This design was run with a modified .lib file in place of the original IHP SG13G2 PDK's. Gate delays, capacitances and power were changed (see the excerpt below), so these are not the results of the original IHP SG13G2. The PDK's .lef, .gds and wire RC files are unchanged.

==> src/rtl/imem_arbiter.sv <==
// -----------------------------------------------------------------------------
// imem_arbiter
//   Shares one single-port instruction memory between the IF fetch path and
//   the program loader / debug port. Round-robin arbitration, with an optional
//   bounded locked burst for the loader (bulk writes). Grants are
//   combinational. Read data comes back exactly one cycle after the grant.
//
// Parameters
//   ADDR_W     byte-address width of both requesters
//   DATA_W     instruction / data word width
//   BURST_MAX  max consecutive loader grants while l_lock=1 (1..255)
//
// Ports
//   clk, rst              rising-edge clock, asynchronous active-high reset
//   f_req/f_addr          fetch request and byte address (PC)
//   f_gnt                 fetch granted this cycle
//   f_rvalid/f_rdata      fetched instruction, one cycle after f_gnt
//   stall_if              IF must hold its PC (request pending, not granted)
//   l_req/l_we/l_lock     loader request, write enable, locked-burst request
//   l_addr/l_wdata        loader byte address and write data
//   l_gnt                 loader granted this cycle
//   l_rvalid/l_rdata      loader read data, one cycle after a read grant
//   mem_en/mem_we         memory access / write strobes
//   mem_addr/mem_wdata    word address and write data of the granted access
//   mem_rdata             memory read data, valid the cycle after mem_en
//   misalign              one-cycle pulse after a grant with addr[1:0] != 0
// -----------------------------------------------------------------------------
module imem_arbiter #(
  parameter int ADDR_W    = 32,
  parameter int DATA_W    = 32,
  parameter int BURST_MAX = 8
) (
  input  logic              clk,
  input  logic              rst,
  input  logic              f_req,
  input  logic [ADDR_W-1:0] f_addr,
  output logic              f_gnt,
  output logic              f_rvalid,
  output logic [DATA_W-1:0] f_rdata,
  output logic              stall_if,
  input  logic              l_req,
  input  logic              l_we,
  input  logic              l_lock,
  input  logic [ADDR_W-1:0] l_addr,
  input  logic [DATA_W-1:0] l_wdata,
  output logic              l_gnt,
  output logic              l_rvalid,
  output logic [DATA_W-1:0] l_rdata,
  output logic              mem_en,
  output logic              mem_we,
  output logic [ADDR_W-3:0] mem_addr,
  output logic [DATA_W-1:0] mem_wdata,
  input  logic [DATA_W-1:0] mem_rdata,
  output logic              misalign
);

  typedef enum logic {ST_ARB, ST_LOCK} state_t;

  localparam logic       OWNER_FETCH  = 1'b0;
  localparam logic       OWNER_LOADER = 1'b1;
  localparam logic [7:0] BURST_LIMIT  = 8'(BURST_MAX);
  // With a limit of one grant, the entry grant already exhausts the burst,
  // so LOCK is never entered.
  localparam bit         LOCK_ALLOWED = (BURST_MAX > 1);

  state_t            state_q, state_d;
  logic              last_q, last_d;
  logic [7:0]        burst_cnt_q, burst_cnt_d;
  logic              misalign_q, misalign_d;

  logic              gnt_f, gnt_l;
  logic [ADDR_W-1:0] gnt_addr;
  logic [1:0]        ret_en;
  logic [1:0]        rvalid_w;
  logic [DATA_W-1:0] rdata_w [2];

  // ---------------------------------------------------------------------------
  // Grant decision. Grants are suppressed while rst is high so that an access
  // in the reset cycle never reaches the memory.
  // ---------------------------------------------------------------------------
  always_comb begin
    gnt_f = 1'b0;
    gnt_l = 1'b0;
    if (!rst) begin
      if (state_q == ST_LOCK) begin
        gnt_l = l_req;
      end else if (f_req && l_req) begin
        if (last_q == OWNER_LOADER) gnt_f = 1'b1;
        else                        gnt_l = 1'b1;
      end else begin
        gnt_f = f_req;
        gnt_l = l_req;
      end
    end
  end

  // ---------------------------------------------------------------------------
  // Next-state: round-robin pointer, lock FSM and burst counter.
  // Leaving LOCK always points "last" at the loader, so a waiting fetch wins
  // the next tie; that is also what stops the loader re-locking ahead of a
  // pending fetch.
  // ---------------------------------------------------------------------------
  always_comb begin
    state_d     = state_q;
    last_d      = last_q;
    burst_cnt_d = burst_cnt_q;
    if (gnt_f) last_d = OWNER_FETCH;
    if (gnt_l) last_d = OWNER_LOADER;
    case (state_q)
      ST_ARB: begin
        if (gnt_l && l_lock && LOCK_ALLOWED) begin
          state_d     = ST_LOCK;
          burst_cnt_d = 8'd1;
        end
      end
      ST_LOCK: begin
        burst_cnt_d = burst_cnt_q + {7'd0, gnt_l};
        // All exit causes collapse into one transition, so a lock drop on the
        // same cycle the limit is reached cannot count twice.
        if (!l_lock || !l_req || (burst_cnt_d == BURST_LIMIT)) begin
          state_d     = ST_ARB;
          burst_cnt_d = 8'd0;
          last_d      = OWNER_LOADER;
        end
      end
      default: state_d = ST_ARB;
    endcase
  end

  // ---------------------------------------------------------------------------
  // Memory-side mux; everything reads as zero when no one is granted.
  // ---------------------------------------------------------------------------
  always_comb begin
    gnt_addr = '0;
    if (gnt_f)      gnt_addr = f_addr;
    else if (gnt_l) gnt_addr = l_addr;
  end

  assign mem_en     = gnt_f | gnt_l;
  assign mem_we     = gnt_l & l_we;
  assign mem_addr   = gnt_addr[ADDR_W-1:2];
  assign mem_wdata  = gnt_l ? l_wdata : '0;
  assign misalign_d = (gnt_f | gnt_l) && (gnt_addr[1:0] != 2'b00);

  assign f_gnt    = gnt_f;
  assign l_gnt    = gnt_l;
  // Held low during reset so every output is quiet while rst is asserted.
  assign stall_if = f_req & ~gnt_f & ~rst;

  always_ff @(posedge clk or posedge rst) begin
    if (rst) begin
      state_q     <= ST_ARB;
      last_q      <= OWNER_LOADER;
      burst_cnt_q <= 8'd0;
      misalign_q  <= 1'b0;
    end else begin
      state_q     <= state_d;
      last_q      <= last_d;
      burst_cnt_q <= burst_cnt_d;
      misalign_q  <= misalign_d;
    end
  end

  assign misalign = misalign_q;

  // ---------------------------------------------------------------------------
  // Read return, one lane per requester (0 = fetch, 1 = loader). While the
  // lane's rvalid is high the memory output passes straight through and is
  // captured; otherwise the lane keeps showing its last word.
  // ---------------------------------------------------------------------------
  assign ret_en = {gnt_l & ~l_we, gnt_f};

  genvar gi;
  generate
    for (gi = 0; gi < 2; gi++) begin : g_ret
      logic              rvalid_q;
      logic [DATA_W-1:0] rdata_q, rdata_d;

      always_comb rdata_d = rvalid_q ? mem_rdata : rdata_q;

      always_ff @(posedge clk or posedge rst) begin
        if (rst) begin
          rvalid_q <= 1'b0;
          rdata_q  <= '0;
        end else begin
          rvalid_q <= ret_en[gi];
          rdata_q  <= rdata_d;
        end
      end

      assign rvalid_w[gi] = rvalid_q;
      assign rdata_w[gi]  = rdata_d;
    end
  endgenerate

  assign f_rvalid = rvalid_w[0];
  assign f_rdata  = rdata_w[0];
  assign l_rvalid = rvalid_w[1];
  assign l_rdata  = rdata_w[1];

endmodule
==> config.mk <==
export PLATFORM = ihp-sg13g2
export DESIGN_NAME = imem_arbiter
export DESIGN_NICKNAME = d
export VERILOG_FILES = /design/src/rtl/imem_arbiter.sv
export SDC_FILE = /design/constraint.sdc
export NUM_CORES = 1
export LEC_CHECK = 0
export BUFFER_PORTS_ARGS = -buffer_cell sg13g2_buf_1
export CORE_MARGIN = 24
export CORE_UTILIZATION = 40
export DETAILED_ROUTE_END_ITERATION = 8
export LIB_FILES = /design/modified/sg13g2_stdcell_typ_1p20V_25C.lib
export PLACE_DENSITY = 0.86
export SLEW_MARGIN = 20
export SYNTH_ARGS = -nofsm -noshare
export SYNTH_HDL_FRONTEND = slang
export SYNTH_SLANG_ARGS = --single-unit
==> constraint.sdc <==
create_clock -name clk -period 8.13 [get_ports clk]
set_clock_uncertainty 0.2 [all_clocks]
set_input_delay 0.4065 -clock clk [delete_from_list [all_inputs] [get_ports clk]]
set_output_delay 0.4065 -clock clk [all_outputs]
set_load 0.02 [all_outputs]
==> ihp-sg13g2_excerpts/config.mk <==
# From ihp-sg13g2/config.mk (excerpt)
# The design's config.mk overrides what is set with ?=.
export DONT_USE_CELLS += \
sg13g2_lgcp_1 \
sg13g2_sighold \
sg13g2_slgcp_1 \
sg13g2_dfrbp_2
export MIN_ROUTING_LAYER    ?= Metal2
export MAX_ROUTING_LAYER    ?= Metal5
==> ihp-sg13g2_excerpts/tech.lef <==
# From ihp-sg13g2/lef/sg13g2_tech.lef (excerpt)
LAYER Metal1
  TYPE ROUTING ;
  DIRECTION HORIZONTAL ;
  PITCH 0.42 ;
  WIDTH 0.16 ;
END Metal1
LAYER Metal2
  TYPE ROUTING ;
  DIRECTION VERTICAL ;
  PITCH 0.48 ;
  WIDTH 0.20 ;
END Metal2
LAYER Metal3
  TYPE ROUTING ;
  DIRECTION HORIZONTAL ;
  PITCH 0.42 ;
  WIDTH 0.20 ;
END Metal3
LAYER Metal4
  TYPE ROUTING ;
  DIRECTION VERTICAL ;
  PITCH 0.48 ;
  WIDTH 0.20 ;
END Metal4
LAYER Metal5
  TYPE ROUTING ;
  DIRECTION HORIZONTAL ;
  PITCH 0.42 ;
  WIDTH 0.20 ;
END Metal5
# From ihp-sg13g2/lef/sg13g2_stdcell.lef (excerpt)
SITE CoreSite
  CLASS CORE ;
  SIZE 0.48 BY 3.78 ;
END CoreSite
==> ihp-sg13g2_excerpts/setRC.tcl <==
# From ihp-sg13g2/setRC.tcl (excerpt)
# Resistance in kohm and capacitance in pF, per um of wire. Final timing uses extracted values instead.
set_layer_rc -layer Metal2 -resistance 2.53519E-03 -capacitance 1.69121E-04
set_layer_rc -layer Metal3 -resistance 1.54329E-03 -capacitance 1.82832E-04
set_layer_rc -layer Metal4 -resistance 6.31424E-04 -capacitance 1.66454E-04
set_layer_rc -layer Metal5 -resistance 6.84051E-04 -capacitance 8.57431E-05
set_wire_rc -signal -resistance 2.07259E-03 -capacitance 1.73072E-04
set_wire_rc -clock -resistance 2.48603E-03 -capacitance 1.44812E-04
==> ihp-sg13g2_excerpts/modified/cells.lib <==
/* modified .lib (not the original values) */
/* An excerpt, not the whole library; the values are the modified ones that the flow read. Cells:
   for some kinds of gate, the type with the most instances after synthesis of the first run. It
   also covers part of the worst setup path after synthesis of the first run. Some of that path's
   arcs have their delay table, with only the index points near the path's slews and loads. The
   other tables are samples, cut to their first index points. Everything else is left out. */
/* /design/modified/sg13g2_stdcell_typ_1p20V_25C.lib (modified) */
library (sg13g2_stdcell_typ_1p20V_25C) {
  delay_model : table_lookup;
  capacitive_load_unit (1,pf);
  leakage_power_unit : "1pW";
  time_unit : "1ns";
  voltage_unit : "1V";
  input_threshold_pct_fall : 50;
  input_threshold_pct_rise : 50;
  nom_voltage : 1.2;
  output_threshold_pct_fall : 50;
  output_threshold_pct_rise : 50;
  slew_lower_threshold_pct_fall : 20;
  slew_lower_threshold_pct_rise : 20;
  slew_upper_threshold_pct_fall : 80;
  slew_upper_threshold_pct_rise : 80;
  power_lut_template (POWER_7x7ds1) {
    variable_1 : input_transition_time;
    variable_2 : total_output_net_capacitance;
  }
  lu_table_template (TIMING_DELAY_7x7ds1) {
    variable_1 : input_net_transition;
    variable_2 : total_output_net_capacitance;
  }
  power_lut_template (passive_POWER_7x1ds1) {
    variable_1 : input_transition_time;
  }
  cell (sg13g2_a21oi_2) {
    area : 14.5152;
    pin (Y) {
      direction : "output";
      function : "!((A1*A2)+B1)";
      timing () {
        related_pin : "A1";
        timing_sense : negative_unate;
        timing_type : combinational;
        cell_fall (TIMING_DELAY_7x7ds1) {
          index_1 ("1.263, 2.5074");
          index_2 ("0.001, 0.0468");
          values ( \
            "0.296728, 0.794937", \
            "0.39156, 1.0687" \
          );
        }
      }
    }
    pin (A1) {
      direction : "input";
      capacitance : 0.00732443;
    }
    pin (A2) {
      direction : "input";
      capacitance : 0.00766115;
    }
    pin (B1) {
      direction : "input";
      capacitance : 0.00710654;
    }
  }
  cell (sg13g2_a22oi_1) {
    area : 10.8486;
    cell_leakage_power : 258.289;
    pin (Y) {
      direction : "output";
      function : "!((A1*A2)+(B1*B2))";
      internal_power () {
        related_pin : "B2";
        rise_power (POWER_7x7ds1) {
          index_1 ("0.0186, 0.0966, 0.174");
          index_2 ("0.001, 0.0234, 0.039");
          values ( \
            "0.00267612, 0.00292882, 0.00291662", \
            "0.00240226, 0.00269498, 0.00275746", \
            "0.00245646, 0.00267491, 0.00266608" \
          );
        }
      }
    }
    pin (A1) {
      direction : "input";
      capacitance : 0.00391055;
    }
    pin (A2) {
      direction : "input";
      capacitance : 0.00390057;
    }
    pin (B1) {
      direction : "input";
      capacitance : 0.00382772;
    }
    pin (B2) {
      direction : "input";
      capacitance : 0.00379939;
    }
  }
  cell (sg13g2_and2_1) {
    area : 9.072;
    cell_leakage_power : 261.459;
    pin (X) {
      direction : "output";
      function : "(A*B)";
      timing () {
        related_pin : "A";
        timing_sense : positive_unate;
        timing_type : combinational;
        cell_rise (TIMING_DELAY_7x7ds1) {
          index_1 ("0.0186, 0.0966, 0.174");
          index_2 ("0.001, 0.0234, 0.039");
          values ( \
            "0.0875127, 0.178308, 0.235996", \
            "0.130003, 0.222083, 0.279671", \
            "0.157887, 0.251057, 0.308943" \
          );
        }
      }
    }
    pin (A) {
      direction : "input";
      capacitance : 0.00277139;
    }
    pin (B) {
      direction : "input";
      capacitance : 0.00276437;
    }
  }
  cell (sg13g2_buf_1) {
    area : 7.2576;
    cell_leakage_power : 248.213;
    pin (X) {
      direction : "output";
      function : "A";
      timing () {
        related_pin : "A";
        timing_sense : positive_unate;
        timing_type : combinational;
        cell_rise (TIMING_DELAY_7x7ds1) {
          index_1 ("0.0186, 0.0966");
          index_2 ("0.001, 0.0234");
          values ( \
            "0.0815095, 0.189117", \
            "0.136078, 0.244734" \
          );
        }
      }
    }
    pin (A) {
      direction : "input";
      capacitance : 0.00294241;
    }
  }
  cell (sg13g2_dfrbpq_1) {
    area : 48.9888;
    cell_leakage_power : 913.824;
    pin (Q) {
      direction : "output";
      function : "IQ";
      timing () {
        related_pin : "CLK";
        timing_sense : non_unate;
        timing_type : rising_edge;
        cell_rise (TIMING_DELAY_7x7ds1) {
          index_1 ("0.0186, 0.0966, 0.174");
          index_2 ("0.001, 0.0234, 0.039");
          values ( \
            "0.209458, 0.296885, 0.354928", \
            "0.259803, 0.348001, 0.4062", \
            "0.2942, 0.382235, 0.440419" \
          );
        }
      }
    }
    pin (CLK) {
      direction : "input";
      capacitance : 0.00312974;
      internal_power () {
        rise_power (passive_POWER_7x1ds1) {
          index_1 ("0.0186, 0.0966");
          values ( \
            "0.00706995, 0.00682272" \
          );
        }
      }
    }
    pin (D) {
      direction : "input";
      capacitance : 0.00160417;
    }
    pin (RESET_B) {
      direction : "input";
      capacitance : 0.00574793;
    }
    ff (IQ,IQN) {
      clear : "RESET_B'";
      clocked_on : "CLK";
      next_state : "D";
    }
  }
  cell (sg13g2_inv_1) {
    area : 5.4432;
    cell_leakage_power : 95.7649;
    pin (Y) {
      direction : "output";
      function : "!(A)";
      timing () {
        related_pin : "A";
        timing_sense : negative_unate;
        timing_type : combinational;
        cell_rise (TIMING_DELAY_7x7ds1) {
          index_1 ("0.0186, 0.0966");
          index_2 ("0.18, 0.3");
          values ( \
            "0.652898, 1.07036", \
            "0.71007, 1.12671" \
          );
        }
      }
    }
    pin (A) {
      direction : "input";
      capacitance : 0.00418648;
    }
  }
  cell (sg13g2_mux2_1) {
    area : 18.144;
    cell_leakage_power : 492.678;
    pin (X) {
      direction : "output";
      function : "(!S*A0)+(S*A1)";
      timing () {
        related_pin : "A0";
        timing_sense : positive_unate;
        timing_type : combinational;
        cell_rise (TIMING_DELAY_7x7ds1) {
          index_1 ("0.0186, 0.0966");
          index_2 ("0.001, 0.0234");
          values ( \
            "0.111978, 0.212073", \
            "0.162314, 0.262881" \
          );
        }
      }
      internal_power () {
        related_pin : "S";
        rise_power (POWER_7x7ds1) {
          index_1 ("0.0186, 0.0966");
          index_2 ("0.001, 0.0234, 0.039");
          values ( \
            "0.00644451, 0.00671473, 0.00673426", \
            "0.00637966, 0.00663618, 0.00667764" \
          );
        }
      }
    }
    pin (A0) {
      direction : "input";
      capacitance : 0.00316983;
    }
    pin (A1) {
      direction : "input";
      capacitance : 0.00328846;
    }
    pin (S) {
      direction : "input";
      capacitance : 0.00575735;
    }
  }
  cell (sg13g2_nand2_1) {
    area : 7.2576;
    cell_leakage_power : 115.369;
    pin (Y) {
      direction : "output";
      function : "!(A*B)";
      timing () {
        related_pin : "A";
        timing_sense : negative_unate;
        timing_type : combinational;
        cell_rise (TIMING_DELAY_7x7ds1) {
          index_1 ("0.0186, 0.0966, 0.174");
          index_2 ("0.001, 0.0234, 0.039");
          values ( \
            "0.020219, 0.0773057, 0.115785", \
            "0.038898, 0.115267, 0.155119", \
            "0.0482196, 0.145344, 0.189956" \
          );
        }
      }
    }
    pin (A) {
      direction : "input";
      capacitance : 0.00395372;
    }
    pin (B) {
      direction : "input";
      capacitance : 0.00408002;
    }
  }
  cell (sg13g2_nor2_1) {
    area : 7.2576;
    cell_leakage_power : 150.921;
    pin (Y) {
      direction : "output";
      function : "!(A+B)";
      timing () {
        related_pin : "A";
        timing_sense : negative_unate;
        timing_type : combinational;
        cell_rise (TIMING_DELAY_7x7ds1) {
          index_1 ("0.0186, 0.0966");
          index_2 ("0.001, 0.0234");
          values ( \
            "0.0620829, 0.255917", \
            "0.0971037, 0.301979" \
          );
        }
      }
    }
    pin (A) {
      direction : "input";
      capacitance : 0.00410492;
    }
    pin (B) {
      direction : "input";
      capacitance : 0.00394073;
    }
  }
  cell (sg13g2_o21ai_1) {
    area : 9.072;
    cell_leakage_power : 277.342;
    pin (Y) {
      direction : "output";
      function : "!((A1+A2)*B1)";
      timing () {
        related_pin : "A2";
        timing_sense : negative_unate;
        timing_type : combinational;
        cell_rise (TIMING_DELAY_7x7ds1) {
          index_1 ("0.0186, 0.0966, 0.174");
          index_2 ("0.001, 0.0234");
          values ( \
            "0.0573141, 0.212037", \
            "0.0861395, 0.246952", \
            "0.106371, 0.281059" \
          );
        }
      }
    }
    pin (A1) {
      direction : "input";
      capacitance : 0.00330412;
    }
    pin (A2) {
      direction : "input";
      capacitance : 0.00327379;
    }
    pin (B1) {
      direction : "input";
      capacitance : 0.00314544;
    }
  }
  cell (sg13g2_or3_1) {
    area : 12.7008;
    cell_leakage_power : 173.131;
    pin (X) {
      direction : "output";
      function : "(A+B+C)";
      timing () {
        related_pin : "B";
        timing_sense : positive_unate;
        timing_type : combinational;
        cell_fall (TIMING_DELAY_7x7ds1) {
          index_1 ("0.3294, 0.6408, 1.263, 2.5074");
          index_2 ("0.001, 0.0234, 0.039");
          values ( \
            "0.338817, 0.468682, 0.531865", \
            "0.410323, 0.551176, 0.616366", \
            "0.504176, 0.666405, 0.734323", \
            "0.631071, 0.826087, 0.903241" \
          );
        }
      }
    }
    pin (A) {
      direction : "input";
      capacitance : 0.00282771;
    }
    pin (B) {
      direction : "input";
      capacitance : 0.00275512;
    }
    pin (C) {
      direction : "input";
      capacitance : 0.00261936;
    }
  }
}
(results with the modified .lib)
# Word-level counts from Yosys, hierarchy flattened
# Index checks and enable logic that the tools add are counted.
dict set report totals {
  input_bits 134
  out_inout_bits 134
  elab_cells 51
  ff_bits 77
}
dict set report op_classes {
  n_addsub 1
  muxes 23
  n_eq_ne 2
  n_bitwise 9
  n_reduce_logical 8
}
# cell n
set op_table {}
lappend op_table {{two-way mux 32 bit} 5}
lappend op_table {{two-way mux 8 bit} 2}
lappend op_table {{one-hot mux 8 bit (2 select lines)} 1}
lappend op_table {{two-way mux 1 bit} 14}
lappend op_table {{adder 8 x 1 -> 8 bit} 1}
lappend op_table {{equality test 8 x 4 -> 1 bit (second input constant)} 1}
lappend op_table {{AND 1 bit} 4}
lappend op_table {{NOT 1 bit} 4}
lappend op_table {{logical AND 1 bit} 3}
lappend op_table {{logical NOT 1 bit} 2}
lappend op_table {{logical OR 1 bit} 2}
lappend op_table {{inequality test 2 bit (second input constant)} 1}
lappend op_table {{one-hot mux 1 bit (2 select lines)} 1}
lappend op_table {{nonzero test 2 bit} 1}
lappend op_table {{OR 1 bit} 1}

# Longest topological paths before layout
# Gate-level depths: netlist of the first run.
dict set report depth {
  depth_word 9
  depth_mapped 8
  depth_no_buf 6
}

# Worst setup path before layout of the first run
# No wires, ideal clock.
dict set report synth_timing {
  path_kind {input-to-reg}
  from {input rst}
  to {register burst_cnt_q[4]}
  n_path_buf 0
  required_time_ps 7757
  arrival_ps 3353
  setup_slack_ps 4404
  path_stages 4
  setup_time_ps 173
  cell_sequence {inv_1 > a21oi_2 > or3_1 > o21ai_1}
}
dict set report synth_between {
  elab_chain_cells 6
  elab_cells_between_ends 8
  cone_classes {1 x add/sub; 2 x eq/ne; 3 x mux; 2 x reduce/logical}
}
# element line
set synth_lines {}
lappend synth_lines {{start, declared} 34} ;# input logic rst,
lappend synth_lines {{two-way mux 1 bit *} 84} ;# if (!rst) begin
lappend synth_lines {{adder 8 x 1 -> 8 bit} 117} ;# burst_cnt_d = burst_cnt_q + {7'd0, gnt_l};
lappend synth_lines {{equality test 8 x 4 -> 1 bit} 120} ;# if (!l_lock || !l_req || (burst_cnt_d == BURST_LIMIT)) begin
lappend synth_lines {{logical OR 1 bit} 120}
lappend synth_lines {{two-way mux 8 bit} 120}
lappend synth_lines {{one-hot mux 8 bit (2 select lines)} 109} ;# case (state_q)
lappend synth_lines {{end signal, assigned} 159} ;# burst_cnt_q <= burst_cnt_d;
lappend synth_lines {{end, declared} 68} ;# logic [7:0] burst_cnt_q, burst_cnt_d;
# Every way passes the cells marked *; elsewhere a longest branch is shown, timed or not.
# A chain may end at the register's enable or synchronous reset.

# Worst setup path in the final report of the first run
dict set report layout_timing {
  from {input rst}
  to {output mem_addr[4]}
}
dict set report layout_between {
  elab_chain_cells 3
  elab_cells_between_ends 4
  cone_classes {4 x mux}
}
# element line
set layout_lines {}
lappend layout_lines {{two-way mux 1 bit} 84}
lappend layout_lines {{two-way mux 32 bit} 136} ;# else if (gnt_l) gnt_addr = l_addr;
lappend layout_lines {{two-way mux 32 bit *} 135} ;# if (gnt_f) gnt_addr = f_addr;
lappend layout_lines {{end, declared} 51} ;# output logic [ADDR_W-3:0] mem_addr,
# Marked as above.

# Use of the excerpt's cells after synthesis of the first run
# lib_cell n area_um2
set synth_cells_by_type {}
lappend synth_cells_by_type {dfrbpq_1 77 3772.1}
lappend synth_cells_by_type {mux2_1 65 1179.4}
lappend synth_cells_by_type {and2_1 38 344.7}
lappend synth_cells_by_type {inv_1 34 185.1}
lappend synth_cells_by_type {a22oi_1 33 358.0}
lappend synth_cells_by_type {nand2_1 12 87.1}
lappend synth_cells_by_type {buf_1 9 65.3}
lappend synth_cells_by_type {o21ai_1 8 72.6}
lappend synth_cells_by_type {nor2_1 4 29.0}
lappend synth_cells_by_type {or3_1 3 38.1}
lappend synth_cells_by_type {a21oi_2 1 14.5}
lappend synth_cells_by_type {{types not in the excerpt (17)} 50 571.5}
lappend synth_cells_by_type {total 334 6717.5}

# Slew, load and delay along the worst setup path after synthesis of the first run
# No wires, ideal clock.
dict set report synth_launch {
  path_kind {input-to-reg}
  input_arrival_ns 0.4065
}
# lib_cell pins edges input_transition_ns output_load_pF cell_delay_ns
set synth_path_arcs {}
lappend synth_path_arcs {inv_1 A->Y fall->rise 0.0000 0.4550 1.5962}
lappend synth_path_arcs {a21oi_2 A1->Y rise->fall 2.3111 0.0330 0.8300}
lappend synth_path_arcs {or3_1 B->X fall->fall 0.7172 0.0031 0.4352}
lappend synth_path_arcs {o21ai_1 A2->Y fall->rise 0.0815 0.0016 0.0848}
dict set report synth_path_end {
  arrival_ns 3.3527
  required_time_ns 7.7571
  setup_slack_ns 4.4044
}

(results with the modified .lib)
==> results of run 1 <==
## power by group
part / total [mW] / switching [mW] / internal (mW)
Sequential: 0.490 / 0.0407 / 0.449
Clock: 0.245 / 0.115 / 0.130
Combinational: 0.414 / 0.284 / 0.130
## path summary, 6_finish.rpt
kind | from | to | slack, ns | depth (start not counted)
worst max-delay path | rst | mem_addr[4] | 3.79 | 12
worst min-delay path | l_req | state_q | 0.03 | 3
worst max register to register | state_q | misalign | 4.67 | 9
worst min register to register | last_q | last_q | 0.24 | 2
max in group asynchronous | rst | g_ret[0].rdata_q[31] | 4.77 | 8
min in group asynchronous | rst | burst_cnt_q[0] | 0.81 | 3
## state kept, by name, summed over array words and instances (netlist names)
name	cells
burst_cnt_q	8
f_rvalid	1
g_ret.rdata_q	64
l_rvalid	1
last_q	1
misalign	1
state_q	1
## cell type report
| class | instances | area [um2] | share of cell area, % |
|---|---|---|---|
| clock buffers | 20 | 419 | 4.30 |
| inverters | 35 | 203 | 2.08 |
| multi-input cells | 201 | 2510 | 25.7 |
| repair buffers | 344 | 2850 | 29.2 |
| flip-flops and latches | 77 | 3770 | 38.7 |
## repair_timing
| action | CTS | global route |
|---|---|---|
| setup endpoints to repair | 0 | 0 |
| endpoints found under the hold margin | 68 | 0 |
| hold buffers | 39 | 0 |
| resized for setup | 0 | 0 |
## cell families (layout without fill, tap and decap cells)
| logic type | Yosys count | count (layout) | share of synthesized area (%) |
|---|---|---|---|
| simple gates | 86 | 86 | 11.9 |
| flops | 77 | 77 | 56.2 |
| mux | 65 | 65 | 17.6 |
| buf+inv | 56 | 399 | 6.54 |
| compound gates | 50 | 50 | 7.81 |
## through the flow
| stage | instances | hold slack (ns) |
|---|---|---|
| after detailed placement | 618 | 0.220 |
| after floorplan | 334 | 0.165 |
| after global placement | 618 | 0.213 |
| final | 677 | 0.0350 |
| after CTS | 677 | 0.00622 |
| after global routing | 677 | 0.0344 |
## critical path: cells and delay by family
family,cells,cell delay (ns)
AO/OA/AOI/OAI,2,0.68
buffers and inverters,9,2.53
AND/OR/NAND/NOR,1,0.12
## cell usage after synthesis
| library cell | instances |
|---|---|
| nand2_1 | 12 |
| or2_1 | 1 |
| or4_1 | 1 |
| o21ai_1 | 8 |
| buf_2 | 4 |
| buf_8 | 2 |
| dfrbpq_1 | 77 |
| buf_1 | 9 |
| or3_1 | 3 |
| nor2b_2 | 1 |
| mux2_1 | 65 |
| nor4_2 | 1 |
| inv_8 | 1 |
| nand2b_1 | 5 |
| a21oi_2 | 1 |
| nor4_1 | 2 |
| a21o_1 | 2 |
| nand4_1 | 4 |
| nor2b_1 | 1 |
| buf_4 | 6 |
| and3_1 | 2 |
| a22oi_1 | 33 |
| a21oi_1 | 6 |
| nand3_1 | 9 |
| inv_1 | 34 |
| nor3_1 | 2 |
| and2_1 | 38 |
| nor2_1 | 4 |
## metal layers
layer | GRT usage, % | routed length (um) | up-vias
Metal2 | 24.1 | 11800 | 1821
Metal5 | 0 | 5 | -
Metal3 | 15.3 | 10500 | 145
Metal4 | 0.850 | 1000 | 4
Metal1 | - | - | 1908
==> results by group, run 1 <==
GRT
  • First-pass GRT wire length: 33200 um
  • Vias in the first global route: 3980
  • Largest net degree at the start of global routing: 17
  • Overflow after GRT: 0
  • Total GRT Usage: 9.80%
  • Initial antenna violation count: 0

Placement
  • Port Buf Inserts: 267
  • Post-DP Area: 8700 um2
  • GPL Wtd Cong: 0.640
  • Post-Place Worst Slack: 4.40 ns
  • Hpwl dp: 17900 um

Clock tree
  • Htree depth: 4
  • CTS Root Cell: buf_4
  • CTS Buf Count: 17
  • CTS clk-pin slew, worst paths: 0.07 ns
  • Setup bufs post-CTS: 0
  • Skew-Pair Late Insertion Delay: 0.66 ns
  • CTS tree: done
  • Clock sink count: 77
  • Clock Path Buffers: 2

Timing
  • F_max: 230 MHz
  • Fin crit share: 53.4%
  • Final worst setup slack: 3.79 ns
  • Final setup viols: 0
  • Max-fanout violation count: 1
  • Worst rel slew slack: 79.9%
  • Setup TNS: 0 ns
  • Fin crit period: 4.34 ns
  • Final Hold Viols: 0
  • Final Slew Violations: 0
  • Worst-Margin Slew: 0.505 ns
  • Unrepaired setup endpoints after global routing: no

Power
  • LEAKAGE: 1280 nW
  • VDD IR max: 1.19 mV
  • Power per cell area: 118 nW/um2
  • Final Total Pwr: 1.15 mW

Hold path
  • Tightest Hold Check Type: input pin to register

Synth
  • Seq/Total Area, Yosys: 56.2%
  • Synthesized cell area: 6720 um2
  • Syn nets: 468
  • Synth Area per Inst: 20.1 um2
  • Top cells by area, synth: dfrbpq_1 56%, mux2_1 18%, a22oi_1 5.3%, and2_1 5.1%, inv_1 2.8%
  • Synth area leader: dfrbpq_1
  • Ys Warns: 1
  • Flops & latches, synth: 77
  • Top-area cell type share of the netlist area: 56.2%
  • Unique masters post-synth: 28
  • Mapped Cells: 334

Drt
  • Starting DRT DRC Count: 216
  • Total number of vias: 3878
  • WL/cell: 34.4 um
  • TritonRoute pass-1 iters: 4
  • DRC Markers: 0
  • Vias per cell: 5.73
  • DRT antenna net count: 0
  • Detailed-route wire length: 23300 um

Critical path
  • Worst Path Max Fanout: 8
  • Setup CP Type: input pin to output pin
  • CP endpoint kind: output pin
  • Slowest-stage cell, CP: dlygate4sd3_1
  • Most frequent CP cell: buf_1
  • Crit path required time: 7.52 ns
  • CP arrival: 3.74 ns
  • Cells along the critical path: dlygate4sd3_1, buf_1, nand2b_1, a21o_1, inv_8, buf_1, buf_1, buf_1, buf_1, a22oi_1, inv_1, buf_1
  • CP startpoint kind: input pin
  • Critical Path Max Stage Delay: 0.60 ns

Die
  • Top Ports: 268
  • Initial core utilization: 41.6%
  • Die height: 178 um
  • # rows: 33
  • Tapcells: 0
  • Die Area: 31500 um2
  • Chip Width: 178 um
  • Core area: 16200 um2

Layout
  • Antenna cells: 0
  • Layout cell share with drive strength beyond 1: 3.55%
  • # fillers: 796
  • Design area: 9750 um2
  • Nets: 810
  • Commonest non-fill, non-tap cells in the layout: 305 x buf_1, 77 x dfrbpq_1, 65 x mux2_1
  • Area delta synth->final: 45.2%
  • Most common cell after layout, fill and taps aside: buf_1
  • Finished Core Util: 60.3%

Status
  • Failing checks: fanout limit
  • Status: finished, violations left

Flow run
  • Max-Cap Viols: 0
Note: power is estimated with default switching activity, not from simulation.
==> run 2: changes to the inputs <==
- PLACE_DENSITY: 0.86 -> 0.89
- clock period: 8.13 -> 3.9 ns (I/O delays scaled with it)
(results with the modified .lib)
==> run 2 against run 1 <==
First-iteration DRC count down 31%. Die area unchanged. Combinational power up 110%. Setup slack worse by 3.5 ns. Worst hold slack better by 0.19 ns. Register-to-register slack worse by 4.3 ns. Wire length down 3.1%. Sequential power up 110%. Critical path depth down 3. The flow still finishes with violations (fanout limit). Highest routed layer unchanged. Cell count up 0.89%. Via count up 2.3%.
==> results by group, run 2 (synthesized netlist as in run 1, its figures left out) <==
Critical path
  • Crit path buf inv count: 5 (-4)
  • CP endpoint kind: register
  • Crit path required time: 4.19 ns (-3.33 ns)
  • Slowest-stage cell, CP: dlygate4sd3_1
  • Worst Path Max Fanout: 8 (unchanged)
  • Critical Path Max Stage Delay: 0.67 ns (+0.07 ns)
  • CP startpoint kind: register
  • CP arrival: 3.87 ns (+0.13 ns)
  • Setup CP Type: register to register
  • Cells along the critical path: nor2b_2, a21o_1, inv_8, buf_1, buf_1, o21ai_1, dlygate4sd3_1, nand2_1, dlygate4sd3_1
  • Largest delay share family, worst path: buffers and inverters

Layout
  • Layout cell share with drive strength beyond 1: 3.81% (+0.26 points)
  • Antenna cells: 0 (unchanged)
  • Commonest non-fill, non-tap cells in the layout: 306 x buf_1, 77 x dfrbpq_1, 65 x mux2_1
  • Combined area of the multi-input logic cells: 2510 um2 (unchanged)
  • Largest register FFs: 64 (unchanged)
  • # fillers: 776 (-2.5%)
  • Largest Register: g_ret.rdata_q
  • Sequential cell area: 3770 um2 (unchanged)
  • Nets: 816 (+0.74%)
  • Area delta synth->final: 46.3%
  • Non-filler cells, final: 683 (+0.89%)
  • Top Registers: g_ret.rdata_q: 64 flops, burst_cnt_q: 8 flops
  • Most common cell after layout, fill and taps aside: buf_1
  • Design area: 9830 um2 (+0.76%)

Drt
  • Vias per cell: 5.81 (+1.4%)
  • DRT antenna net count: 0 (unchanged)
  • TritonRoute pass-1 iters: 4 (unchanged)
  • Starting DRT DRC Count: 148 (-31%)
  • DRC Markers: 0 (unchanged)
  • Total number of vias: 3968 (+2.3%)
  • Detailed-route wire length: 22600 um (-3.1%)
  • WL/cell: 33.0 um (-3.9%)

GRT
  • Initial antenna violation count: 0 (unchanged)
  • Total GRT Usage: 9.53% (-0.27 points)
  • Vias in the first global route: 3969 (-0.28%)
  • Metal3 usage in global routing: 14.4% (-0.92 points)
  • Metal4 Use GR: 0.691% (-0.16 points)
  • Largest net degree at the start of global routing: 17 (unchanged)
  • Overflow after GRT: 0 (unchanged)
  • First-pass GRT wire length: 32400 um (-2.4%)
  • Grt Metal2 use: 24.2% (+0.12 points)
  • Most Crowded Layer GR: Metal2

Timing
  • Final Hold Viols: 0 (unchanged)
  • Fin crit period: 3.58 ns
  • Fin crit share: 91.8%
  • Final Slew Violations: 0 (unchanged)
  • Max-fanout violation count: 1 (unchanged)
  • F_max: 279 MHz
  • Unrepaired setup endpoints after global routing: no
  • Worst-Margin Slew: 0.491 ns (-0.0133 ns)
  • Worst rel slew slack: 80.4% (+0.53 points)
  • Setup TNS: 0 ns (unchanged)
  • Final worst setup slack: 0.321 ns (-3.46 ns)
  • Final setup viols: 0 (unchanged)
  • Final Hold Slack: 0.228 ns (+0.193 ns)

Die
  • # rows: 33 (unchanged)
  • Tapcells: 0 (unchanged)
  • Chip Width: 178 um (unchanged)
  • Die Area: 31500 um2 (unchanged)
  • Core area: 16200 um2 (unchanged)
  • Die height: 178 um (unchanged)
  • Initial core utilization: 41.6% (unchanged)
  • Top Ports: 268 (unchanged)

Clock tree
  • Post-CTS sizing: 0 (unchanged)
  • CTS tree: done
  • Cts hold-fix bufs: 42 (+7.7%)
  • Skew-Pair Late Insertion Delay: 0.65 ns (about the same)
  • Clock Path Buffers: 2 (unchanged)
  • Setup bufs post-CTS: 0 (unchanged)
  • CTS Root Cell: buf_4
  • CTS clk-pin slew, worst paths: 0.07 ns (about the same)
  • Clock sink count: 77 (unchanged)
  • CTS Buf Count: 17 (unchanged)
  • Htree depth: 4 (unchanged)

Placement
  • Post-Place Worst Slack: 0.985 ns (-3.41 ns)
  • Dpl cells: 621 (+0.49%)
  • Hpwl dp: 18100 um (+0.96%)
  • GPL Wtd Cong: 0.643 (+0.52%)
  • Port Buf Inserts: 267 (unchanged)
  • Post-DP Area: 8720 um2 (+0.29%)

Power
  • LEAKAGE: 1270 nW (about the same)
  • VDD IR max: 5.71 mV (+380%)
  • Power per cell area: 242 nW/um2 (+110%)

Flow run
  • Max-Cap Viols: 0 (unchanged)

Hold path
  • Tightest Hold Check Type: input pin to register

Status
  • Failing checks: fanout limit
  • Status: finished, violations left
[run 2: worst reg2reg max path, delay by kind of cell (launching register included)]
kind	cells	stage delay, ns
AO/OA/AOI/OAI	2	0.59
buffers and inverters	5	2.05
flip-flops	1	0.41
AND/OR/NAND/NOR	2	0.17
[run 2: worst paths after layout]
| path | from | end | slack (ns) | depth (start not counted) |
|---|---|---|---|---|
| setup reg to reg | state_q | misalign | 0.32 | 9 |
| hold / removal | l_we | l_rvalid | 0.23 | 3 |
| hold reg to reg | g_ret[0].rdata_q[6] | g_ret[0].rdata_q[6] | 0.27 | 1 |
| setup / recovery | state_q | misalign | 0.32 | 9 |
| min in group asynchronous | rst | g_ret[0].rdata_q[4] | 0.89 | 4 |
| max in group asynchronous | rst | g_ret[0].rdata_q[29] | 1.55 | 6 |
[run 2: final cells by class]
class                   instances  area share (%)
clock buffers                  20            4.27
inverters                      35            2.07
multi-input cells             201            25.5
flip-flops and latches         77            38.4
repair buffers                350            29.8
[run 2: stage by stage]
stage | total power, mW | util (%)
2_1_floorplan | 1.51 | -
3_3_place_gp | 1.81 | 54.0
6_report | 2.38 | 60.8
3_5_place_dp | 1.85 | 54.0
4_1_cts | 2.37 | 60.8
5_1_grt | 2.51 | 60.8
[run 2: where the power goes]
part	switching, mW	internal [mW]
sequential	0.0774	0.937
clock	0.231	0.270
combinational	0.589	0.276
[run 2: metal layers]
layer | vias up | wire length (um)
Metal1 | 1913 | -
Metal2 | 1895 | 11700
Metal3 | 158 | 9910
Metal4 | 2 | 939
Metal5 | - | 12
==> run 3: changes to the inputs <==
- REMOVE_ABC_BUFFERS: default -> 1
(results with the modified .lib)
==> run 3 against run 2 <==
The flow still finishes with violations (fanout limit). Count of clock-buffer cells in the layout unchanged. Sequential power about the same. Via count decreased by 2.3%. Final area increased by 0.17%. Wire length increased by 1.5%. Critical path depth increased by 4. Sequential share of layout area about the same. Register-to-register slack got worse by 0.13 ns. Setup slack got worse by 0.17 ns. Sequential cell count unchanged.
==> results by group, run 3 (synthesized netlist as in run 1, its figures left out) <==
Status
  • Status: finished, violations left
  • Failing checks: fanout limit

Power
  • LEAKAGE: 1280 nW (+0.30%)
  • VDD IR max: 2.53 mV (-56%)
  • Power per cell area: 241 nW/um2 (-0.68%)

Timing
  • Worst rel slew slack: 80.0% (-0.44 points)
  • Unrepaired setup endpoints after global routing: no
  • Final worst setup slack: 0.147 ns (-0.174 ns)
  • Worst-Margin Slew: 0.502 ns (+0.0110 ns)
  • Max-fanout violation count: 1 (unchanged)
  • Final Hold Slack: 0.0788 ns (-0.149 ns)
  • Fin crit period: 3.75 ns (+0.174 ns)
  • F_max: 266 MHz (-4.6%)
  • Final Slew Violations: 0 (unchanged)
  • Final setup viols: 0 (unchanged)
  • Final Hold Viols: 0 (unchanged)
  • Setup TNS: 0 ns (unchanged)
  • Fin crit share: 96.2% (+4.5 points)

Critical path
  • Critical path capture point: last_q
  • Cells along the critical path: dlygate4sd3_1, buf_1, nand2b_1, a21o_2, inv_8, buf_1, buf_2, buf_1, nand4_1, nand4_1, dlygate4sd3_1, o21ai_1, dlygate4sd3_1
  • Slowest-stage cell, CP: dlygate4sd3_1
  • Critical Path Max Stage Delay: 0.69 ns (+0.02 ns)
  • Worst R2R Start: state_q
  • Critical path depth: 13 (+4)
  • Critical Path Source: rst
  • CP endpoint kind: register
  • R2r endpoint: last_q
  • Crit path buf inv count: 8 (+3)
  • Reg2reg path depth: 11 (+2)
  • Setup CP Type: input pin to register
  • Worst Path Max Fanout: 8 (unchanged)
  • Largest delay share family, worst path: buffers and inverters
  • Crit path required time: 4.19 ns (about the same)
  • R2R Setup Slk: 0.19 ns (-0.13 ns)
  • CP arrival: 4.05 ns (+0.18 ns)
  • CP startpoint kind: input pin

Layout
  • Area delta synth->final: 46.5%
  • Layout cell share with drive strength beyond 1: 4.08% (+0.27 points)
  • Commonest non-fill, non-tap cells in the layout: 310 x buf_1, 76 x dfrbpq_1, 65 x mux2_1
  • Largest Register: g_ret.rdata_q
  • Antenna cells: 0 (unchanged)
  • # fillers: 763 (-1.7%)
  • Nets: 819 (+0.37%)
  • Top Registers: g_ret.rdata_q: 64 flops, burst_cnt_q: 8 flops
  • Largest register FFs: 64 (unchanged)
  • Most common cell after layout, fill and taps aside: buf_1

Clock tree
  • CTS clk-pin slew, worst paths: 0.07 ns (about the same)
  • CTS Buf Count: 17 (unchanged)
  • Skew-Pair Late Insertion Delay: 0.65 ns (about the same)
  • Htree depth: 4 (unchanged)
  • Setup bufs post-CTS: 0 (unchanged)
  • CTS tree: done
  • Clock Path Buffers: 2 (unchanged)
  • Clock sink count: 77 (unchanged)
  • CTS Root Cell: buf_4

Drt
  • Total number of vias: 3875 (-2.3%)
  • WL/cell: 33.4 um (+1.0%)
  • DRT antenna net count: 0 (unchanged)
  • Starting DRT DRC Count: 236 (+59%)
  • Detailed-route wire length: 22900 um (+1.5%)
  • WL Metal4: 893 um (-4.9%)
  • Length of routed Metal3 wiring: 11800 um (+20%)
  • DRC Markers: 0 (unchanged)
  • TritonRoute pass-1 iters: 4 (unchanged)
  • Vias per cell: 5.65 (-2.8%)
  • Metal2 WL: 10100 um (-13%)

Placement
  • GPL Wtd Cong: 0.675 (+5.0%)
  • Hpwl dp: 18500 um (+2.3%)
  • Port Buf Inserts: 267 (unchanged)
  • Post-Place Worst Slack: 0.996 ns (+0.0104 ns)

Die
  • Core area: 16200 um2 (unchanged)
  • Initial core utilization: 41.6% (unchanged)
  • Chip Width: 178 um (unchanged)
  • Die Area: 31500 um2 (unchanged)
  • Die height: 178 um (unchanged)
  • Top Ports: 268 (unchanged)
  • Tapcells: 0 (unchanged)
  • # rows: 33 (unchanged)

GRT
  • Vias in the first global route: 4023 (+1.4%)
  • Largest net degree at the start of global routing: 17 (unchanged)
  • First-pass GRT wire length: 32500 um (+0.42%)
  • Overflow after GRT: 0 (unchanged)
  • Initial antenna violation count: 0 (unchanged)
  • Total GRT Usage: 9.62% (+0.095 points)

Hold path
  • Tightest Hold Check Type: input pin to register

Flow run
  • Max-Cap Viols: 0 (unchanged)
==> run 3: what timing repair did <==
item | 4_1_cts | 5_1_grt
hold buffers | 41 | 0
endpoints found under the hold margin | 74 | 0
endpoints found under the setup margin | 0 | 1
gates resized for setup | 0 | 3
==> run 3: layout make-up <==
class	instances	area, um2	share of cell area [%]
Sequential cell	77	3770	38.3
Multi-Input combinational cell	201	2510	25.5
Inverter	35	203	2.06
Clock buffer	20	419	4.26
Timing Repair Buffer	353	2940	29.8
==> run 3: worst min-delay path by stage <==
stage | startpoint | end | slack (ns) | depth (start not counted)
floorplan | l_we | l_rvalid | 0.08 | 1
global placement | last_q | last_q | 0.20 | 2
detailed placement | last_q | last_q | 0.20 | 2
CTS | f_req | burst_cnt_q[1] | 0.05 | 5
global route | f_req | burst_cnt_q[1] | 0.07 | 5
finish | f_req | burst_cnt_q[1] | 0.08 | 5
==> run 3: worst min-delay path: cells and delay by family <==
kind | cells | cell delay [ns]
buffers and inverters | 1 | 0.15
AO/OA/AOI/OAI | 2 | 0.42
AND/OR/NAND/NOR | 2 | 0.12
==> run 3: through the flow <==
stage / total power [mW] / utilization [%] / instance area, um2 / std cells
2_1_floorplan: 1.51 / - / 6480 / 313
3_3_place_gp: 1.81 / 54.2 / 8760 / 626
3_5_place_dp: 1.85 / 54.2 / 8760 / 626
4_1_cts: 2.38 / 60.9 / 9840 / 687
5_1_grt: 2.50 / 60.9 / 9840 / 686
6_report: 2.37 / 60.9 / 9840 / 686
==> run 3: where the power goes <==
part	switching (mW)	internal, mW	total (mW)
sequential	0.0766	0.938	1.01
combinational	0.581	0.276	0.857
clock	0.226	0.271	0.498
==> run 3: layer usage <==
metal	up-vias	track usage (%)	part of all wire, %
Metal1	1917	-	-
Metal2	1818	21.2	44
Metal3	138	17.0	52
Metal4	2	0.763	3.9
Metal5	-	0	0.048
